### config.mk
export PLATFORM = asap7
export DESIGN_NAME = byte_serializer
export DESIGN_NICKNAME = d
export VERILOG_FILES = /design/src/rtl/ser_pkg.sv /design/src/rtl/ser_fifo.sv /design/src/rtl/byte_serializer.sv
export SDC_FILE = /design/constraint.sdc
export NUM_CORES = 1
export LEC_CHECK = 0
export ABC_AREA = 1
export BUFFER_PORTS_ARGS = -buffer_cell BUFx4_ASAP7_75t_R
export CAP_MARGIN = 30
export CORE_UTILIZATION = 55
export CORNER = TC
export DETAILED_ROUTE_END_ITERATION = 10
export PLACE_DENSITY = 0.75
export SLEW_MARGIN = 20
export SYNTH_ARGS = -nofsm -noshare
export SYNTH_HDL_FRONTEND = slang
export SYNTH_SLANG_ARGS = --single-unit
### constraint.sdc
# times in ps, capacitances in fF
create_clock -name clk -period 380 [get_ports clk]
set_clock_uncertainty 20 [all_clocks]
set_input_delay 38 -clock clk [delete_from_list [all_inputs] [get_ports clk]]
set_output_delay 38 -clock clk [all_outputs]
set_load 1 [all_outputs]
### src/rtl/ser_pkg.sv
`default_nettype none
// ============================================================================
// Module      : ser_pkg
// Description : Shared FSM state encoding and default sizes for byte_serializer.
// Revision    : 1.0 - initial release
// ============================================================================
package ser_pkg;

    localparam int SER_DEPTH = 4;
    localparam int SER_WIDTH = 8;

    typedef enum logic [1:0] {
        IDLE   = 2'd0,
        SHIFT  = 2'd1,
        PARITY = 2'd2
    } ser_state_t;

endpackage
`default_nettype wire

### src/rtl/ser_fifo.sv
`default_nettype none
// ============================================================================
// Module      : ser_fifo
// Description : DEPTH x WIDTH show-ahead FIFO with level, full and empty flags.
// Revision    : 1.0 - initial release
// ============================================================================
module ser_fifo #(
    parameter int DEPTH = 4,
    parameter int WIDTH = 8
) (
    input  logic                       clk,
    input  logic                       reset,
    input  logic                       push,
    input  logic [WIDTH-1:0]           wdata,
    input  logic                       pop,
    output logic [WIDTH-1:0]           rdata,
    output logic                       full,
    output logic                       empty,
    output logic [$clog2(DEPTH+1)-1:0] level
);

    localparam int c_AW = $clog2(DEPTH);
    localparam int c_LW = $clog2(DEPTH + 1);
    localparam logic [c_LW-1:0] c_LVL_FULL = c_LW'(DEPTH);
    localparam logic [c_LW-1:0] c_LVL_ONE  = c_LW'(1);
    localparam logic [c_AW-1:0] c_PTR_ONE  = c_AW'(1);

    logic [WIDTH-1:0] r_mem [DEPTH];
    logic [c_AW-1:0]  r_wptr;
    logic [c_AW-1:0]  r_rptr;
    logic [c_LW-1:0]  r_level;
    logic             w_push;
    logic             w_pop;

    // Requests are qualified here so the caller can never over- or under-run.
    assign w_push = push && !full;
    assign w_pop  = pop && !empty;

    always_ff @(posedge clk) begin
        if (w_push) begin
            r_mem[r_wptr] <= wdata;
        end
    end

    // DEPTH is a power of two, so pointers wrap by natural overflow.
    always_ff @(posedge clk or negedge reset) begin
        if (!reset) begin
            r_wptr  <= '0;
            r_rptr  <= '0;
            r_level <= '0;
        end else begin
            if (w_push) begin
                r_wptr <= r_wptr + c_PTR_ONE;
            end
            if (w_pop) begin
                r_rptr <= r_rptr + c_PTR_ONE;
            end
            case ({w_push, w_pop})
                2'b10:   r_level <= r_level + c_LVL_ONE;
                2'b01:   r_level <= r_level - c_LVL_ONE;
                default: r_level <= r_level;
            endcase
        end
    end

    assign rdata = r_mem[r_rptr];
    assign full  = (r_level == c_LVL_FULL);
    assign empty = (r_level == '0);
    assign level = r_level;

endmodule
`default_nettype wire

### src/rtl/byte_serializer.sv
`default_nettype none
// ============================================================================
// Module      : byte_serializer
// Description : Buffers parallel words and shifts them out MSB-first, one bit
//               per enabled clock. Define SER_PARITY_EN to append an even
//               parity bit to every frame.
// Revision    : 1.0 - initial release
// ============================================================================
module byte_serializer
    import ser_pkg::*;
#(
    parameter int DEPTH = SER_DEPTH,
    parameter int WIDTH = SER_WIDTH
) (
    input  logic                       clk,
    input  logic                       reset,
    input  logic [WIDTH-1:0]           in_data,
    input  logic                       in_valid,
    output logic                       in_ready,
    input  logic                       ser_enable,
    output logic                       serial_out,
    output logic                       serial_valid,
    output logic                       frame_start,
    output logic                       busy,
    output logic [$clog2(DEPTH+1)-1:0] fifo_level
);

    localparam int c_CW = (WIDTH > 1) ? $clog2(WIDTH) : 1;
    localparam logic [c_CW-1:0] c_CNT_LAST = c_CW'(WIDTH - 1);
    localparam logic [c_CW-1:0] c_CNT_ONE  = c_CW'(1);

    ser_state_t       r_state;
    ser_state_t       w_state_nxt;
    logic [WIDTH-1:0] r_shift;
    logic [WIDTH-1:0] w_shift_nxt;
    logic [c_CW-1:0]  r_cnt;
    logic [c_CW-1:0]  w_cnt_nxt;
    logic             r_serial_out;
    logic             w_serial_out_nxt;
    logic             r_serial_valid;
    logic             w_serial_valid_nxt;
    logic             r_frame_start;
    logic             w_frame_start_nxt;
    logic             r_busy;
    logic             w_pop;
    logic             w_fifo_full;
    logic             w_fifo_empty;
    logic [WIDTH-1:0] w_fifo_rdata;
`ifdef SER_PARITY_EN
    logic             r_parity;
`endif

    ser_fifo #(
        .DEPTH (DEPTH),
        .WIDTH (WIDTH)
    ) u_fifo (
        .clk   (clk),
        .reset (reset),
        .push  (in_valid),
        .wdata (in_data),
        .pop   (w_pop),
        .rdata (w_fifo_rdata),
        .full  (w_fifo_full),
        .empty (w_fifo_empty),
        .level (fifo_level)
    );

    assign in_ready = !w_fifo_full;

    always_ff @(posedge clk or negedge reset) begin
        if (!reset) begin
            r_state        <= IDLE;
            r_shift        <= '0;
            r_cnt          <= '0;
            r_serial_out   <= 1'b0;
            r_serial_valid <= 1'b0;
            r_frame_start  <= 1'b0;
            r_busy         <= 1'b0;
`ifdef SER_PARITY_EN
            r_parity       <= 1'b0;
`endif
        end else begin
            r_state        <= w_state_nxt;
            r_shift        <= w_shift_nxt;
            r_cnt          <= w_cnt_nxt;
            r_serial_out   <= w_serial_out_nxt;
            r_serial_valid <= w_serial_valid_nxt;
            r_frame_start  <= w_frame_start_nxt;
            r_busy         <= (w_state_nxt != IDLE);
`ifdef SER_PARITY_EN
            if (w_pop) begin
                r_parity <= ^w_fifo_rdata;
            end
`endif
        end
    end

    // End of a frame either chains straight into the next queued word or idles.
    always_comb begin
        w_state_nxt = r_state;
        w_pop       = 1'b0;
        if (ser_enable) begin
            case (r_state)
                IDLE: begin
                    if (!w_fifo_empty) begin
                        w_pop       = 1'b1;
                        w_state_nxt = SHIFT;
                    end
                end
                SHIFT: begin
                    if (r_cnt == '0) begin
`ifdef SER_PARITY_EN
                        w_state_nxt = PARITY;
`else
                        w_pop       = !w_fifo_empty;
                        w_state_nxt = w_fifo_empty ? IDLE : SHIFT;
`endif
                    end
                end
`ifdef SER_PARITY_EN
                PARITY: begin
                    w_pop       = !w_fifo_empty;
                    w_state_nxt = w_fifo_empty ? IDLE : SHIFT;
                end
`endif
                default: w_state_nxt = IDLE;
            endcase
        end
    end

    always_comb begin
        w_shift_nxt        = r_shift;
        w_cnt_nxt          = r_cnt;
        w_serial_out_nxt   = r_serial_out;
        w_serial_valid_nxt = 1'b0;
        w_frame_start_nxt  = 1'b0;
        if (w_pop) begin
            w_shift_nxt        = w_fifo_rdata;
            w_cnt_nxt          = c_CNT_LAST;
            w_serial_out_nxt   = w_fifo_rdata[WIDTH-1];
            w_serial_valid_nxt = 1'b1;
            w_frame_start_nxt  = 1'b1;
        end else if (ser_enable && (r_state == SHIFT) && (r_cnt != '0)) begin
            w_shift_nxt        = r_shift << 1;
            w_cnt_nxt          = r_cnt - c_CNT_ONE;
            w_serial_out_nxt   = r_shift[WIDTH-2];
            w_serial_valid_nxt = 1'b1;
`ifdef SER_PARITY_EN
        end else if ((r_state == SHIFT) && (w_state_nxt == PARITY)) begin
            w_serial_out_nxt   = r_parity;
            w_serial_valid_nxt = 1'b1;
`endif
        end
    end

    assign serial_out   = r_serial_out;
    assign serial_valid = r_serial_valid;
    assign frame_start  = r_frame_start;
    assign busy         = r_busy;

endmodule
`default_nettype wire

Word level (Yosys, flattened, before mapping). Memory sizes are Yosys's and may differ from the RTL's. Cells that the tools add are included.

Add/sub/neg operators: 5. Eq/ne operators: 4. Muxes and demuxes: 21. Reductions and logical operators: 13.

Operators with widths (count): 7-bit two-way mux (2); 1-bit two-way mux (11); 3-bit logical NOT (2); 2-bit two-way mux (3); 3-bit two-way mux (2); 3-bit case mux with 2 select lines (1); 2-bit nonzero test (3); 3-bit by 1-bit subtractor with 3-bit output, second input constant (2); 2-bit by 1-bit adder with 2-bit output, second input constant (2); 2-bit by 1-bit equality test with 1-bit output, second input constant (2); 1-bit logical AND (4); 2-bit case mux with 2 select lines (1); 3-bit by 1-bit adder with 3-bit output, second input constant (1); 3-bit equality test, second input constant (1); 3-bit nonzero test (1); 2-bit equality test, second input constant (1); 1-bit logical NOT (2); 2-bit logical NOT (1); 1-bit case mux with 2 select lines (1).

Flip-flop bits (word level): 23. RAM bits: 32. Input port bits: 12. Output and inout bits: 8. Logic and storage cells: 54. Memories: 1.

Memories: u_fifo.r_mem (words 4, bits a word 8, read ports 1, clocked after Yosys merged registers in 0, write ports 1, RTL line ser_fifo.sv:28) `logic [WIDTH-1:0] r_mem [DEPTH];`.

Depth between registers and ports, before layout.
Word-level depth: 8. Gate-level depth with buffers: 7. Mapped depth without buffers: 7.

Hierarchy. A second synthesis with hierarchy kept.

Cell total of the unflattened synthesis: 306. Area, all modules: 41.363 um2.

Modules (own cells, without submodules): ser_fifo (times used 1, cells each 216, area an instance 28.723 um2, sequential area each 11.985 um2); byte_serializer (times used 1, cells each 90, area an instance 12.641 um2, sequential area each 6.065 um2).

Worst setup path after synthesis. Ideal clock, no wire load.

Path kind: reg-to-reg. From: register u_fifo.r_level[0], in the netlist u_fifo.level[0]. To: memory u_fifo.r_mem[0][6]. Setup time: 17.5 ps. Arrival: 250.2 ps. Data required time: 342.5 ps. Slack: 92.3 ps. Cell stages (with the launch flop): 8. Buffers on the path: 2. Period minus slack after synthesis: 287.7 ps. Path through: DFFASRHQNx1 NAND2x2 OAI21x1 OR3x1 BUFx3 BUFx6f NAND2x1 OA21x2.

Cells in the longest elaborated chain, start to end: 5.

Ends and longest elaborated chain: from (decl) (RTL line ser_fifo.sv:31) `logic [c_LW-1:0] r_level;`; from (signal assigned) (RTL line ser_fifo.sv:59) `2'b10: r_level <= r_level + c_LVL_ONE;`; from (signal assigned) (RTL line ser_fifo.sv:60) `2'b01: r_level <= r_level - c_LVL_ONE;`; from (signal assigned) (RTL line ser_fifo.sv:61) `default: r_level <= r_level;`; 3-bit equality test (RTL line ser_fifo.sv:67) `assign full = (r_level == c_LVL_FULL);`; 1-bit logical NOT (RTL line ser_fifo.sv:36) `assign w_push = push && !full;`; 1-bit logical AND (RTL line ser_fifo.sv:36); 1-bit two-way mux (RTL line ser_fifo.sv:40) `if (w_push) begin`; 1-bit two-way mux (not written as such) (RTL line ser_fifo.sv:41) `r_mem[r_wptr] <= wdata;`; to (decl) (RTL line ser_fifo.sv:28).

Every way passes these cells.

Worst setup path after layout. Ends and elaborated chain as after synthesis.

==> out/metrics.yaml <==
p_seq_share_pct: 44.0
pin_count: 20
worstSkewPairLatency_ps: 59
max_freq_mhz: 3038
crit_fanout: 16
drt_wl_total_um: 601
slew_headroom_pct: 55.17
first_global_vias: 2272
yosysWarnings: 1
place_hpwl_um: 415.3
fin_cells: 395
coreArea_sq_um: 67.36
n_fill_cell: 390
numCtsBuffers: 5
path_class: "reg2reg"
hold_viol_final: 0
setup_violations: 0
power_frac_comb_pct: 47.2
die_h_um: 10.34
syn_inst: 275
syn_area_sq_um: 38.29
cts_sinks: 55
fin_crit_sh_pct: 86.62
power_density_nw_per_um2: 18620
drc: 0
tns_ps: 0
min_path_type: "in2async"
numPortBuffers: 19
die_area_sq_um: 107.0
rsz0062_at_grt: "false"
start_util_pct: 56.84
firstDrtPassIters: 2
drt_iter0_drc: 108
p_int_w: 0.0005179
ctsResizeCount: 0
yosysUniqueCellTypes: 23
arrival_ps: 354
finalWeightedCongestion: 0.5339
syn_avg_cell_area_sq_um: 0.1392
layout_min_cycle_time_ps: 329.2
grt_max_degree: 24
maxSlewViolCount: 0
cts_buffer_depth: 2
critPathSlowestCell: "OR3x1"
critPathCaptureType: "flip-flop"
tightest_slew_ps: 143.4
power.leakage_nw: 30.88
diodes: 0
drive_gt1_share_pct: 28.06
viasPerCell: 6.248
holdWs_ps: 2.643
rows: 30
grt_pass1_wl_um: 1012
switching_power_w: 0.0003020
clk_pin_slew_ps: 48
outcome: "complete, no violations"
irDropWorstVdd_mv: 3.776
post-cts-setup-buffer-count: 0
path_cells: "NAND2x2 > OAI21x1 > OR3x1 > NAND2x1 > OA21x2"
layout.nets: 346
cts_max_level: 2
grt_overflow: 0
switching_share_pct: 36.84
vias: 2468
track_usage_pct: 7.163
critPathMaxStageDelay_ps: 89
cap_violations: 0
cp.required_ps: 405
cts_tree: "built"
areaGrowthSynthToFinish_pct: 15.00
critPathLaunchType: "flip-flop"
ys_seq_area_share_pct: 47.14
dp.cells: 367
yosys_register_bits: 55
clkPwrFrac_pct: 8.7
ant_nets: 0
die_w_um: 10.34
drt-wirelength-per-cell_um: 1.522
cts_root_buffer: "BUFx2"
## synth_stat cells
| cell | n | share of area (%) |
|---|---|---|
| NAND2x1 | 39 | 8.9 |
| AO21x1 | 38 | 8.7 |
| DFFHQNx1 | 32 | 24 |
| OA21x2 | 28 | 7.5 |
| INVx1 | 27 | 3.1 |
| DFFASRHQNx1 | 23 | 23 |
| OAI21x1 | 19 | 5.8 |
| OR3x1 | 12 | 2.7 |
| NOR2x1 | 11 | 2.5 |
| AND3x1 | 7 | 1.6 |
| AOI21x1 | 5 | 1.5 |
| BUFx2 | 5 | 0.95 |
| XOR2x2 | 5 | 2.1 |
| AND2x2 | 4 | 0.91 |
| BUFx6f | 4 | 1.5 |
| NAND3x1 | 4 | 1.7 |
| BUFx3 | 3 | 0.69 |
| NAND2x2 | 3 | 1.1 |
| AO21x2 | 2 | 0.53 |
| INVx2 | 1 | 0.15 |
| NOR2x2 | 1 | 0.38 |
| OAI22x1 | 1 | 0.38 |
| TIEHIx1 | 1 | 0.11 |
## sequential cells by signal, indices dropped and copies added (netlist names)
signal	flops
u_fifo.r_rptr	2
r_state	2
serial_out	1
serial_valid	1
r_shift	7
frame_start	1
r_cnt	3
busy	1
u_fifo.level	3
u_fifo.r_wptr	2
u_fifo.r_mem	32
## worst max-delay path, delay by kind of cell (launching register included)
| kind | cells | cell delay, ps |
|---|---|---|
| AND/OR/NAND/NOR | 3 | 146 |
| flip-flops | 1 | 80 |
| AO/OA/AOI/OAI | 2 | 64 |
## metal layers
metal	GRT usage, %	vias up	wire length (um)
M6	0	0	0
M4	2.208	14	37
M2	16.23	1370	247
M1	-	995	-
M5	1.830	0	12
M7	0	-	0
M3	14.57	89	304
## cell families (layout without fill, tap and decap cells)
group	count (synthesis)	after routing	synth area share (%)
other	1	23	0.1142
XOR/XNOR	5	5	2.094
buffers and inverters	40	78	6.398
AO/OA/AOI/OAI	93	93	24.37
flip-flops	55	55	47.14
AND/OR/NAND/NOR	81	81	19.88
## power by group through the flow
stage | registers (W) | logic, W | clock network [W]
floorplan | 0.000360 | 0.000350 | 0
global placement | 0.000370 | 0.000379 | 0
detailed placement | 0.000369 | 0.000384 | 0
CTS | 0.000362 | 0.000388 | 0.0000726
global route | 0.000367 | 0.000408 | 0.0000770
finish | 0.000361 | 0.000387 | 0.0000715
## layout by cell type (no fill, tap or decap), drive strengths merged
master,netlist,layout
NOR2,12,12
BUF,12,49
TIEHI,1,23
DFFASRHQN,23,23
NAND2,42,42
DFFHQN,32,32
AND3,7,7
NAND3,4,4
XOR2,5,5
OAI22,1,1
OR3,12,12
AND2,4,4
OAI21,19,19
OA21,28,28
INV,28,29
AO21,40,40
AOI21,5,5
## layout make-up
cell class	count	area, sq um	area share [%]
timing repair buffer	42	3.660	8.311
tie	23	1.006	2.285
clock buffer	7	0.5103	1.159
sequential	55	18.05	40.99
tap	60	1.750	3.974
multi-input combinational	179	17.74	40.30
inverter	28	1.239	2.815
clock inverter	1	0.07290	0.1656
## timing repair
| item | CTS | global route |
|---|---|---|
| setup endpoints to repair | 0 | 0 |
| endpoints found under the hold margin | 54 | 25 |
| hold buffers | 13 | 7 |
## worst paths after layout
check                                      from            endpoint  slack (ps)  depth (start not counted)
worst max register to register  u_fifo.level[0]  u_fifo.r_mem[0][6]          51                          5
min in group clk                       in_valid    u_fifo.r_wptr[0]          10                          3
worst max-delay path            u_fifo.level[0]  u_fifo.r_mem[0][6]          51                          5
max in group asynchronous                 reset    u_fifo.r_rptr[0]         309                          3
worst min-delay path                      reset                busy           3                          3
worst min register to register       r_shift[0]          r_shift[0]          37                          1
## per-stage QoR
| stage | instance area (sq um) | total power [W] | setup slack [ps] | utilization (%) |
|---|---|---|---|---|
| floorplan | 39.25 | 0.0007099 | 92.32 | - |
| global placement | 41.99 | 0.0007486 | 64.86 | 62.34 |
| detailed placement | 41.99 | 0.0007538 | 59.60 | 62.34 |
| CTS | 43.52 | 0.0008218 | 54.05 | 64.61 |
| global route | 44.03 | 0.0008514 | 36.71 | 65.37 |
| finish | 44.03 | 0.0008199 | 50.84 | 65.37 |
Power figures use the tool's default switching activity.
